<file path="config.mk">
export PLATFORM = ihp-sg13g2
export DESIGN_NAME = port_array_queue
export DESIGN_NICKNAME = d
export VERILOG_FILES = /design/src/rtl/port_array_queue.sv
export SDC_FILE = /design/constraint.sdc
export NUM_CORES = 1
export LEC_CHECK = 0
export ABC_AREA = 1
export BUFFER_PORTS_ARGS = -buffer_cell sg13g2_buf_4
export CORE_ASPECT_RATIO = 0.8
export CORE_MARGIN = 20
export CORE_UTILIZATION = 63
export DETAILED_ROUTE_END_ITERATION = 7
export PLACE_DENSITY = 0.88
export SYNTH_ARGS = -nofsm -noshare
export SYNTH_HDL_FRONTEND = slang
export SYNTH_SLANG_ARGS = --single-unit
export TNS_END_PERCENT = 20
</file>
<file path="constraint.sdc">
create_clock -name clk -period 2 [get_ports clk]
set_input_delay 0.5 -clock clk [delete_from_list [all_inputs] [get_ports clk]]
set_output_delay 0.5 -clock clk [all_outputs]
set_load 0.1 [all_outputs]
</file>
<file path="src/rtl/port_array_queue.sv">
// port_array_queue: an array of nports independent flop-based FIFOs, each ndepth entries
// deep and nbits wide, with val/rdy handshakes on both the enqueue and dequeue sides.
//
// Optional feature: define PORT_ARRAY_QUEUE_BYPASS_EN to add a zero-latency path. On an
// empty channel, an incoming message is then presented on the dequeue side in the same
// cycle. In the default build there is no such path, and enq_rdy, deq_val and count come
// straight from registers.
module port_array_queue #(
  parameter int unsigned nports = 2,
  parameter int unsigned nbits  = 32,
  parameter int unsigned ndepth = 4
) (
  input  logic                                         clk,
  input  logic                                         reset_n,
  input  logic [nports-1:0]                            enq_val,
  output logic [nports-1:0]                            enq_rdy,
  input  logic [nports-1:0][nbits-1:0]                 enq_msg,
  output logic [nports-1:0]                            deq_val,
  input  logic [nports-1:0]                            deq_rdy,
  output logic [nports-1:0][nbits-1:0]                 deq_msg,
  output logic [nports-1:0][$clog2(ndepth+1)-1:0]      count
);

  localparam int unsigned CntW = $clog2(ndepth + 1);
  localparam int unsigned PtrW = $clog2(ndepth);

  for (genvar i = 0; i < nports; i++) begin : g_chan
    logic [PtrW-1:0]  wr_ptr_q, wr_ptr_d;
    logic [PtrW-1:0]  rd_ptr_q, rd_ptr_d;
    logic [CntW-1:0]  count_q, count_d;
    logic [nbits-1:0] mem_q [ndepth];

    logic             full;
    logic             empty;
    logic             chan_deq_val;
    logic [nbits-1:0] chan_deq_msg;
    logic             enq_fire;
    logic             deq_fire;
    logic             pass_thru;
    logic             do_write;
    logic             do_read;

    assign full  = (count_q == CntW'(ndepth));
    assign empty = (count_q == '0);

`ifdef PORT_ARRAY_QUEUE_BYPASS_EN
    // An empty channel forwards the incoming message straight to the dequeue side.
    assign chan_deq_val = !empty || enq_val[i];
    assign chan_deq_msg = empty ? enq_msg[i] : mem_q[rd_ptr_q];
    // Both sides handshake on an empty channel: the message never touches storage.
    assign pass_thru    = empty && enq_val[i] && deq_rdy[i];
`else
    assign chan_deq_val = !empty;
    assign chan_deq_msg = mem_q[rd_ptr_q];
    assign pass_thru    = 1'b0;
`endif

    // A full channel refuses enqueue even when a dequeue happens in the same cycle.
    assign enq_fire = enq_val[i] && !full;
    assign deq_fire = chan_deq_val && deq_rdy[i];
    assign do_write = enq_fire && !pass_thru;
    assign do_read  = deq_fire && !pass_thru;

    // Next-state for the pointers and the occupancy count.
    always_comb begin
      wr_ptr_d = wr_ptr_q;
      rd_ptr_d = rd_ptr_q;
      count_d  = count_q;
      if (do_write) begin
        wr_ptr_d = wr_ptr_q + PtrW'(1);
      end
      if (do_read) begin
        rd_ptr_d = rd_ptr_q + PtrW'(1);
      end
      unique case ({do_write, do_read})
        2'b10:   count_d = count_q + CntW'(1);
        2'b01:   count_d = count_q - CntW'(1);
        default: count_d = count_q;
      endcase
    end

    // Pointer and count registers; reset empties the channel and discards its contents.
    always_ff @(posedge clk or negedge reset_n) begin
      if (!reset_n) begin
        wr_ptr_q <= '0;
        rd_ptr_q <= '0;
        count_q  <= '0;
      end else begin
        wr_ptr_q <= wr_ptr_d;
        rd_ptr_q <= rd_ptr_d;
        count_q  <= count_d;
      end
    end

    // Payload storage; entries are only meaningful between the pointers, so no reset.
    always_ff @(posedge clk) begin
      if (do_write) begin
        mem_q[wr_ptr_q] <= enq_msg[i];
      end
    end

    assign enq_rdy[i] = !full;
    assign deq_val[i] = chan_deq_val;
    assign deq_msg[i] = chan_deq_msg;
    assign count[i]   = count_q;
  end

endmodule

</file>
======== After elaboration in Yosys (flattened, before gate mapping) ========
Memories as Yosys holds them, arrays and structs flattened.
Index checks and enable logic that the tools add are counted.
W data, S select, Z words.
word-level totals
  memories kept ........................... 2
  logic and storage cells ................. 40
  register bits after elaboration ......... 14
  bits in writable memories ............... 256
  input port bits ......................... 70
  output and inout bits ................... 74
memories
  name             depth  bits a word  rd ports  clocked after memory_dff  wr ports  line  text
  g_chan[0].mem_q  4      32           1         0                         1         31    logic [nbits-1:0] mem_q [ndepth];
  g_chan[1].mem_q  4      32           1         0                         1         31
cells by class
  $add $sub $neg .......................... 8
  equality and inequality tests ........... 6
  multiplexer cells ....................... 6
  reduce and logical (&&, ||, !) cells .... 12
operator list
  cell                   count
  $pmux W3 S2            2
  $add A2 B1 Y2 const B  4
  $add A3 B1 Y3 const B  2
  $eq A3 B3 Y1 const B   2
  $logic_not A3 Y1       2
  $sub A3 B1 Y3 const B  2
  $eq A2 B1 Y1 const B   2
  $eq A2 B2 Y1 const B   2
  $logic_and A1 B1 Y1    4
  $logic_not A1 Y1       4
  $mux W1                4
  $reduce_bool A2 Y1     2

======== Logic depth before layout (Yosys ltp) ========
Gate-level depths: netlist of the first run.
  depth in word-level cells ............... 5
  gate-level depth with buffers ........... 8
  depth with buffers taken out ............ 7

======== Least setup slack after synthesis of the first run ========
Ideal clock, no wire load.
  path kind ............................... register -> output
  start point ............................. reg g_chan[0].rd_ptr_q[0]
  end point ............................... out deq_msg[13] (netlist name)
  data arrival time ....................... 1,221 ps
  path slack .............................. 279 ps
  path buffers ............................ 3
  required time ........................... 1,500 ps
  stages on the path, launching flop included .. 7
  cells stage by stage .................... dfrbpq_1 > buf_1 > inv_1 > buf_2 > buf_1 > nand2_1 > a22oi_1
RTL lines
  element                   line  text
  start: declaration        29    logic [PtrW-1:0] rd_ptr_q, rd_ptr_d;
  start signal: assignment  90    rd_ptr_q <= rd_ptr_d;
  end: declaration          20    output logic [nports-1:0][nbits-1:0] deq_msg,

==> results.sh, run 1 <==
export IMPL_outcome="complete, no violations"
export IMPL_fin_ws_ns=0.0900
export IMPL_ys_warnings_count=1
export IMPL_fin_crit_sh=0.955
export IMPL_netlist_area_mm2=0.0232
export IMPL_fin_cells=1859
export IMPL_i_o_pin_total=144
export IMPL_setup_worst_path_end_class="output port"
export IMPL_fp_coreArea_mm2=0.0356
export IMPL_cp_max_fo=8
export IMPL_worst_slew_pin_transition_ns=0.430
export IMPL_pins_over_their_fanout_limit=0
export IMPL_synth_seq_cells=270
export IMPL_max_slew_vio_count=0
export IMPL_worst_setup_path_type="reg -> out"
export IMPL_hold_viol=0
export IMPL_floorplan_initialDensity=0.652
export IMPL_taps=0
export IMPL_layout_filler_cells=1339
export IMPL_vias_per_cell=5.77
export IMPL_num_antenna_cells=0
export IMPL_placed_cells=1809
export IMPL_detail_route_antenna_nets=0
export IMPL_worst_clock_skew_ns=0.00799
export IMPL_final_setup_viol_count=0
export IMPL_power_leakage_nw=657
export IMPL_power_w=0.0273
export IMPL_finalWeightedCongestion=0.527
export IMPL_routed_via_count=10700
export IMPL_cts_clk_slew_worst_paths_ns=0.03
export IMPL_initialDrtViolationCount=600
export IMPL_max_slew_margin_rel=0.828
export IMPL_placed_cell_area_mm2=0.0267
export IMPL_clock_latency_of_the_later_clocked_register_in_the_worst_skew_pair_ns=0.30
export IMPL_yosysUniqueCellTypes=22
export IMPL_cts_buffers_inserted=43
export IMPL_critPathMaxStageDelay_ns=0.24
export IMPL_cp_common_cell="buf_1"
export IMPL_main_synth_ff_type="dfrbpq_1"
export IMPL_numClockSinks=270
export IMPL_synth_sequential_area_ratio=0.570
export IMPL_port_buffers=143
export IMPL_fmax_mhz=524
export IMPL_postCtsHoldBufs=0
export IMPL_number_of_global_route_vias_before_repair=10700
export IMPL_cap_viol_max_count=0
export IMPL_fp_dieW_um=255
export IMPL_die_height_um=212
export IMPL_finish_net_count=1924
export IMPL_period_needed_ns=1.91
export IMPL_tritoncts="done"
export IMPL_rsz_0062_raised_after_global_routing="yes"
export IMPL_final_common_cell="nand2_1"
export IMPL_grt_overflow_total=0
export IMPL_drt_pass1_iterations=4
export IMPL_critPathRequiredTime_ns=1.50
export IMPL_drc=0
export IMPL_final_instance_area_mm2=0.0288
export IMPL_post_route_cells_drive_above_1_share=0.153
export IMPL_layout_common_cells="nand2_1 (360), dfrbpq_1 (269), o21ai_1 (258)"
export IMPL_grt_antenna_before_repair=0
export IMPL_drt_wl_total_um=45300
export IMPL_buffering_stage_count_on_the_worst_path_with_inverters_included=3
export IMPL_crit_chain="buf_1 -> buf_1 -> a21oi_1 -> a22oi_1 -> buf_4"
export IMPL_path_delay_family="buffers and inverters"
export IMPL_critical_path_slowest_cell="dfrbpq_1"
export IMPL_place_worst_setup_slack_ns=0.320
export IMPL_setup_worst_path_start_class="flip-flop"
export IMPL_dpl_hpwl_um=34400
export IMPL_grt_pass1_wl_um=71000
export IMPL_fin_hold_ws_ns=0.287
export IMPL_min_path_type="reg -> reg"
export IMPL_postSynthCellCount=1349
export IMPL_avgSynthCellArea_um2=17.2
export IMPL_grt_max_degree=9
export IMPL_grt_usage=0.109
export IMPL_cts_max_path_buffers=3
export IMPL_power_density_mw_per_mm2=949
export IMPL_die_area_mm2=0.0539
export IMPL_flow_area_growth_from_synthesis_pct=24.1
export IMPL_cts_root_buffer="buf_8"
export IMPL_avgRoutedWirePerCell_um=24.4
export IMPL_htree_num_levels=3
export IMPL_vdd_ir_drop_max_v=0.0132
export IMPL_num_rows=44
export IMPL_endpoint_arrival_time_on_the_critical_path_ns=1.41
==> report_power, final <==
part           switching [W]  internal (W)
clock                0.00159       0.00323
combinational        0.00764       0.00311
sequential           0.00102        0.0107
==> layout make-up <==
class	count	area (µm²)	area share
clock buffer	49	2030	0.0704
clock inverter	1	7.26	0.000252
inverter	80	441	0.0153
multi-input combinational	894	7710	0.268
sequential	270	13200	0.460
tie	256	1860	0.0645
timing repair buffer	309	3510	0.122
==> state kept, by name, summed over array words and instances (netlist names) <==
signal	cells
g_chan.mem_q	256
g_chan.count_q	6
g_chan.wr_ptr_q	4
g_chan.rd_ptr_q	4
==> Yosys cell counts (2+ instances only) <==
cell | n | area, µm²
buf_16 | 6 | 272
buf_8 | 49 | 1160
buf_4 | 3 | 43.5
a21oi_2 | 2 | 29.0
inv_1 | 80 | 435
o21ai_1 | 258 | 2340
nor2_1 | 6 | 43.5
dfrbpq_1 | 270 | 13200
xnor2_1 | 9 | 131
buf_1 | 40 | 290
nand2_1 | 360 | 2610
buf_2 | 6 | 54.4
nor2_2 | 2 | 21.8
a22oi_1 | 64 | 694
nand3_1 | 13 | 118
a21oi_1 | 133 | 1210
nand2_2 | 43 | 468
==> final timing paths <==
path                                                to  depth (start not counted)                  start  slack [ns]
max in group asynchronous        g_chan[0].wr_ptr_q[0]                          2                reset_n        1.30
worst max register to register  g_chan[0].mem_q[3][21]                          6   g_chan[0].count_q[0]        0.51
worst min register to register   g_chan[1].mem_q[2][3]                          2  g_chan[1].mem_q[2][3]        0.29
min in group asynchronous        g_chan[1].rd_ptr_q[1]                          1                reset_n        0.45
worst min-delay path             g_chan[1].mem_q[2][3]                          2  g_chan[1].mem_q[2][3]        0.29
worst max-delay path                       deq_msg[44]                          5  g_chan[1].rd_ptr_q[0]        0.09
==> timing repair <==
item | 4_1_cts | 5_1_grt
endpoints found under the hold margin | 0 | 0
cloned | 0 | 0
resized for setup | 3 | 22
setup buffers | 0 | 0
endpoints found under the setup margin | 6 | 37
==> worst register-to-register path, stage by stage (launching register included) <==
cell and delay [ns]:
dfrbpq_1 0.23, nor2_2 0.10, a21oi_2 0.14, nand3_1 0.40, buf_8 0.20, buf_1 0.16, o21ai_1 0.12
==> layer usage <==
layer / global-route usage / vias up / wire length (µm)
Metal1: - / 5470 / -
Metal2: 0.278 / 4909 / 23700
Metal3: 0.169 / 350 / 19500
Metal4: 0.00259 / 0 / 2120
Metal5: 0 / - / 0
==> stage by stage <==
stage          setup TNS [ns]  utilization
2_1_floorplan               0            -
3_3_place_gp                0        0.749
3_5_place_dp                0        0.749
4_1_cts                     0        0.806
5_1_grt              -0.00293        0.808
6_report                    0        0.808
==> kinds of logic after synthesis <==
group                  Yosys count  share of synthesized area
XOR/XNOR                        10                    0.00626
other                            1                   0.000313
buffers and inverters          184                     0.0971
flip-flops                     270                      0.570
AND/OR/NAND/NOR                427                      0.142
AO/OA/AOI/OAI                  457                      0.184
No activity file was read; power rests on OpenSTA's default activity.
==> run 2, diff against run 1 <==
--- a/config.mk
+++ b/config.mk
@@ -11,6 +11,7 @@
 export CORE_MARGIN = 20
 export CORE_UTILIZATION = 63
 export DETAILED_ROUTE_END_ITERATION = 7
+export GPL_TIMING_DRIVEN = 0
 export PLACE_DENSITY = 0.88
 export SYNTH_ARGS = -nofsm -noshare
 export SYNTH_HDL_FRONTEND = slang
==> results.sh, run 2 (synthesized netlist as in run 1, its figures left out) <==
export IMPL_grt_antenna_before_repair=0
export IMPL_power_w=0.0294
export IMPL_tritoncts="done"
export IMPL_post_route_cells_drive_above_1_share=0.188
export IMPL_cap_viol_max_count=0
export IMPL_critical_path_endpoint="deq_msg[63]"
export IMPL_flow_area_growth_from_synthesis_pct=31.9
export IMPL_fmax_mhz=517
export IMPL_path_delay_family="buffers and inverters"
export IMPL_crit_chain="buf_1 -> buf_2 -> buf_8 -> buf_1 -> buf_4 -> a21oi_1 -> a22oi_1 -> buf_8"
export IMPL_floorplan_initialDensity=0.652
export IMPL_fp_coreArea_mm2=0.0356
export IMPL_numClockSinks=270
export IMPL_cts_max_path_buffers=3
export IMPL_cts_buffers_inserted=43
export IMPL_max_slew_margin_rel=0.849
export IMPL_vias_per_cell=5.92
export IMPL_final_setup_viol_count=0
export IMPL_htree_num_levels=3
export IMPL_critical_path_slowest_cell="dfrbpq_1"
export IMPL_routed_via_count=11200
export IMPL_fin_cells=1895
export IMPL_fin_crit_sh=0.968
export IMPL_largest_register="g_chan.mem_q"
export IMPL_min_path_type="reg -> reg"
export IMPL_endpoint_arrival_time_on_the_critical_path_ns=1.44
export IMPL_timing_critical_path_depth=8
export IMPL_finish_utilization=0.859
export IMPL_setup_reg_to_reg_worst_slack_ns=0.15
export IMPL_worst_setup_path_type="reg -> out"
export IMPL_num_antenna_cells=0
export IMPL_period_needed_ns=1.94
export IMPL_postCtsHoldBufs=0
export IMPL_cts_clk_slew_worst_paths_ns=0.03
export IMPL_rr_endpoint="g_chan[1].mem_q[1][17]"
export IMPL_die_area_mm2=0.0539
export IMPL_power_density_mw_per_mm2=959
export IMPL_worst_clock_skew_ns=0.00949
export IMPL_num_rows=44
export IMPL_fp_dieW_um=255
export IMPL_setup_worst_path_start_class="flip-flop"
export IMPL_outcome="complete, no violations"
export IMPL_placed_cells=1845
export IMPL_cp_max_fo=8
export IMPL_grt_usage=0.129
export IMPL_grt_max_degree=9
export IMPL_vdd_ir_drop_max_v=0.0160
export IMPL_drt_pass1_iterations=5
export IMPL_layout_common_cells="nand2_1 (360), dfrbpq_1 (270), o21ai_1 (258)"
export IMPL_grt_pass1_wl_um=81500
export IMPL_i_o_pin_total=144
export IMPL_finish_net_count=1960
export IMPL_grt_overflow_total=0
export IMPL_pins_over_their_fanout_limit=0
export IMPL_worst_slew_pin_transition_ns=0.378
export IMPL_taps=0
export IMPL_power_leakage_nw=603
export IMPL_max_slew_vio_count=0
export IMPL_initialDrtViolationCount=858
export IMPL_worst_r2r_startpoint="g_chan[1].count_q[0]"
export IMPL_drt_wl_total_um=54500
export IMPL_dpl_hpwl_um=39700
export IMPL_hold_viol=0
export IMPL_finalWeightedCongestion=0.523
export IMPL_largest_register_ff_count=256
export IMPL_port_buffers=143
export IMPL_detail_route_antenna_nets=0
export IMPL_final_common_cell="nand2_1"
export IMPL_cts_root_buffer="buf_8"
export IMPL_drc=0
export IMPL_buffering_stage_count_on_the_worst_path_with_inverters_included=6
export IMPL_largestRegisters="g_chan.mem_q: 256 flops, g_chan.count_q: 6 flops"
export IMPL_setup_worst_path_end_class="output port"
export IMPL_number_of_global_route_vias_before_repair=11300
export IMPL_critPathRequiredTime_ns=1.50
export IMPL_clock_latency_of_the_later_clocked_register_in_the_worst_skew_pair_ns=0.30
export IMPL_die_height_um=212
export IMPL_worst_setup_path_startpoint="g_chan[1].rd_ptr_q[0]"
export IMPL_avgRoutedWirePerCell_um=28.7
export IMPL_reg2reg_depth=10
export IMPL_critPathMaxStageDelay_ns=0.17
==> run 2: stage by stage <==
step	cell area, µm²	worst slack (ns)	setup TNS, ns	hold WS (ns)
after floorplan	25000	0.279	0	0.267
after global placement	27100	0.277	0	0.276
after detailed placement	27800	-0.0195	-0.0205	0.281
after CTS	30200	-0.00158	-0.00158	0.289
after global routing	30600	-0.00427	-0.00427	0.300
final	30600	0.0645	0	0.288
==> run 2: final cells by class <==
class	instances	area [µm²]
clock inverters	1	7.26
fillers	1177	5010
multi-input cells	894	7710
flip-flops and latches	270	13200
tie cells	256	1860
plain buffers	104	1910
repair buffers	241	3420
inverters	80	439
clock buffers	49	2030
==> run 2: worst min path at each step <==
| stage | start | endpoint | depth (start not counted) |
|---|---|---|---|
| 2_1_floorplan | g_chan[0].mem_q[0][10] | g_chan[0].mem_q[0][10] | 2 |
| 3_3_place_gp | g_chan[1].mem_q[2][16] | g_chan[1].mem_q[2][16] | 2 |
| 3_5_place_dp | g_chan[1].mem_q[0][21] | g_chan[1].mem_q[0][21] | 2 |
| 4_1_cts | g_chan[1].mem_q[0][21] | g_chan[1].mem_q[0][21] | 2 |
| 5_1_grt | g_chan[1].mem_q[0][31] | g_chan[1].mem_q[0][31] | 2 |
| 6_report | g_chan[1].mem_q[0][31] | g_chan[1].mem_q[0][31] | 2 |
==> run 2: what timing repair did <==
item                                   CTS  global route
setup endpoints to repair               57            57
pin swaps                                8            12
setup buffers                            0             0
endpoints found under the hold margin    0             0
resized for setup                       75            57
gates cloned                             0             0
==> run 2: tightest hold or removal path: cells and delay by family, from the launching register on <==
family,cells,cell delay (ns)
AO/OA/AOI/OAI,1,0.04
AND/OR/NAND/NOR,1,0.04
flip-flops,1,0.17
==> run 2: where the power goes <==
group          switching (W)  internal, W
registers           0.000905       0.0107
logic                0.00843      0.00443
clock network        0.00163      0.00323
==> run 2: routing by layer <==
layer | part of all wire | vias up | wire length, µm | track usage
Metal2 | 0.50 | 5243 | 27400 | 0.308
Metal4 | 0.044 | 11 | 2390 | 0.00299
Metal3 | 0.45 | 411 | 24500 | 0.214
Metal1 | - | 5545 | - | -
Metal5 | 0.0016 | - | 85 | 0
==> run 3, diff against run 2 <==
--- a/config.mk
+++ b/config.mk
@@ -6,12 +6,14 @@
 export NUM_CORES = 1
 export LEC_CHECK = 0
 export ABC_AREA = 1
+export ABC_CLOCK_PERIOD_IN_PS = 2400
 export BUFFER_PORTS_ARGS = -buffer_cell sg13g2_buf_4
 export CORE_ASPECT_RATIO = 0.8
 export CORE_MARGIN = 20
 export CORE_UTILIZATION = 63
 export DETAILED_ROUTE_END_ITERATION = 7
 export GPL_TIMING_DRIVEN = 0
+export MAX_ROUTING_LAYER = Metal4
 export PLACE_DENSITY = 0.88
 export SYNTH_ARGS = -nofsm -noshare
 export SYNTH_HDL_FRONTEND = slang
==> constraint.sdc (replaced) <==
create_clock -name clk -period 2.4 [get_ports clk]
set_input_delay 0.6 -clock clk [delete_from_list [all_inputs] [get_ports clk]]
set_output_delay 0.6 -clock clk [all_outputs]
set_load 0.1 [all_outputs]
==> results.sh, run 3 (synthesized netlist as in run 1, its figures left out) <==
export IMPL_outcome="complete, no violations"
export IMPL_drt_metal2_wl_um=25900
export IMPL_taps=0
export IMPL_grt_antenna_before_repair=0
export IMPL_power_report_internal_total_w=0.0146
export IMPL_die_area_mm2=0.0539
export IMPL_flow_area_growth_from_synthesis_pct=28.9
export IMPL_post_route_cells_drive_above_1_share=0.166
export IMPL_endpoint_arrival_time_on_the_critical_path_ns=1.71
export IMPL_worst_slew_pin_transition_ns=0.369
export IMPL_grt_overflow_total=0
export IMPL_metal3_wirelength_um=24300
export IMPL_grt_pass1_wl_um=80500
export IMPL_largestRegisters="g_chan.mem_q: 256 flops, g_chan.count_q: 6 flops"
export IMPL_fp_dieW_um=255
export IMPL_final_setup_viol_count=0
export IMPL_num_rows=44
export IMPL_largest_register="g_chan.mem_q"
export IMPL_totalNegativeSetupSlack_ns=0
export IMPL_detail_route_antenna_nets=0
export IMPL_max_slew_margin_rel=0.853
export IMPL_cts_buffers_inserted=43
export IMPL_grt_usage=0.176
export IMPL_numClockSinks=270
export IMPL_critPathRequiredTime_ns=1.80
export IMPL_cap_viol_max_count=0
export IMPL_layout_common_cells="nand2_1 (360), dfrbpq_1 (270), o21ai_1 (258)"
export IMPL_clock_latency_of_the_later_clocked_register_in_the_worst_skew_pair_ns=0.30
export IMPL_setup_worst_path_end_class="output port"
export IMPL_power_leakage_nw=608
export IMPL_setup_worst_path_start_class="flip-flop"
export IMPL_cp_common_cell="buf_2"
export IMPL_combinationalPowerShare=0.417
export IMPL_worst_setup_path_type="reg -> out"
export IMPL_max_slew_vio_count=0
export IMPL_die_height_um=212
export IMPL_pwr_share_clk=0.172
export IMPL_netSwitchingFraction=0.379
export IMPL_min_path_type="reg -> reg"
export IMPL_drt_wl_total_um=52500
export IMPL_finalWeightedCongestion=0.648
export IMPL_pins_over_their_fanout_limit=0
export IMPL_vdd_ir_drop_max_v=0.0125
export IMPL_cts_root_buffer="buf_8"
export IMPL_critical_path_slowest_cell="buf_4"
export IMPL_worst_clock_skew_ns=0.00775
export IMPL_fmax_mhz=433
export IMPL_i_o_pin_total=144
export IMPL_finish_net_count=1960
export IMPL_cts_clk_slew_worst_paths_ns=0.03
export IMPL_fin_crit_sh=0.962
export IMPL_port_buffers=143
export IMPL_metal4_length_um=2250
export IMPL_p_sw_w=0.00893
export IMPL_top_layer_used="Metal4"
export IMPL_layout_filler_cells=1296
export IMPL_postCtsHoldBufs=0
export IMPL_sequential_fraction_of_design_power=0.411
export IMPL_tritoncts="done"
export IMPL_largest_register_ff_count=256
export IMPL_htree_num_levels=3
export IMPL_cts_max_path_buffers=3
export IMPL_crit_chain="buf_1 -> inv_1 -> buf_2 -> buf_2 -> buf_1 -> buf_2 -> nand2_1 -> a22oi_1 -> buf_4"
export IMPL_period_needed_ns=2.31
export IMPL_final_common_cell="nand2_1"
export IMPL_routed_via_count=10900
export IMPL_cp_max_fo=8
export IMPL_hold_viol=0
export IMPL_vias_per_cell=5.77
export IMPL_initialDrtViolationCount=719
export IMPL_number_of_global_route_vias_before_repair=11400
export IMPL_critPathMaxStageDelay_ns=0.23
export IMPL_finish_utilization=0.840
export IMPL_fp_coreArea_mm2=0.0356
export IMPL_drt_pass1_iterations=5
export IMPL_power_density_mw_per_mm2=787
export IMPL_drc=0
export IMPL_rsz_0062_raised_after_global_routing="no"
export IMPL_num_antenna_cells=0
export IMPL_dpl_hpwl_um=39700
export IMPL_avgRoutedWirePerCell_um=27.7
export IMPL_grt_max_degree=9
export IMPL_floorplan_initialDensity=0.652
==> run 3: changes by cell type in the layout (fill, tap and decap cells not counted) <==
cell	change
buf_8	-49
buf_1	+40
buf_4	+16
buf_2	-7
inv_1	+2
inv_2	-2
==> run 3: path summary, 6_finish.rpt <==
path / from / end / slack, ns / depth (start not counted)
worst min register to register: g_chan[1].mem_q[2][18] / g_chan[1].mem_q[2][18] / 0.29 / 2
worst max register to register: g_chan[1].count_q[0] / g_chan[1].mem_q[1][17] / 0.57 / 10
max in group asynchronous: reset_n / g_chan[0].rd_ptr_q[1] / 1.61 / 2
worst max-delay path: g_chan[1].rd_ptr_q[0] / deq_msg[32] / 0.09 / 9
worst min-delay path: g_chan[1].mem_q[2][18] / g_chan[1].mem_q[2][18] / 0.29 / 2
min in group asynchronous: reset_n / g_chan[0].count_q[2] / 0.71 / 2
==> run 3: timing repair <==
| action | in CTS | in global routing |
|---|---|---|
| endpoints found under the setup margin | 4 | 28 |
| setup buffers | 0 | 0 |
| gates resized for setup | 1 | 10 |
==> run 3: final cells by class <==
cell class                      count  area, µm²  share of cell area
Clock inverter                      1       7.26            0.000243
Multi-Input combinational cell    894       7710               0.258
Clock buffer                       49       2030              0.0678
Inverter                           80        435              0.0146
Timing Repair Buffer              241       2810              0.0941
Tie cell                          256       1860              0.0621
Sequential cell                   270      13200               0.442
Buffer                            104       1820              0.0607
==> run 3: routing by layer <==
metal,track usage,up-vias
Metal1,-,5557
Metal5,-,-
Metal4,0.00243,0
Metal3,0.212,341
Metal2,0.302,5038
==> run 3: stage by stage <==
step / cell area, µm² / std cells / setup WS (ns) / hold slack [ns] / total power (W)
2_1_floorplan: 25000 / 1604 / 0.579 / 0.267 / 0.0163
3_3_place_gp: 27100 / 1747 / 0.577 / 0.276 / 0.0188
3_5_place_dp: 27800 / 1845 / 0.281 / 0.281 / 0.0193
4_1_cts: 29900 / 1895 / 0.0103 / 0.289 / 0.0235
5_1_grt: 29900 / 1895 / 0.000469 / 0.300 / 0.0244
6_report: 29900 / 1895 / 0.0912 / 0.288 / 0.0235
==> run 3: power by group through the flow <==
| stage | logic [W] | registers [W] | clock network (W) |
|---|---|---|---|
| floorplan | 0.00664 | 0.00966 | 0 |
| global placement | 0.00917 | 0.00962 | 0 |
| detailed placement | 0.00966 | 0.00969 | 0 |
| CTS | 0.00975 | 0.00967 | 0.00404 |
| global route | 0.0104 | 0.00980 | 0.00419 |
| finish | 0.00982 | 0.00968 | 0.00404 |
==> run 3: worst max-delay path, delay by kind of cell (launching register included) <==
family	cells	cell delay, ns
flip-flops	1	0.17
AO/OA/AOI/OAI	1	0.16
AND/OR/NAND/NOR	1	0.08
buffers and inverters	7	0.99
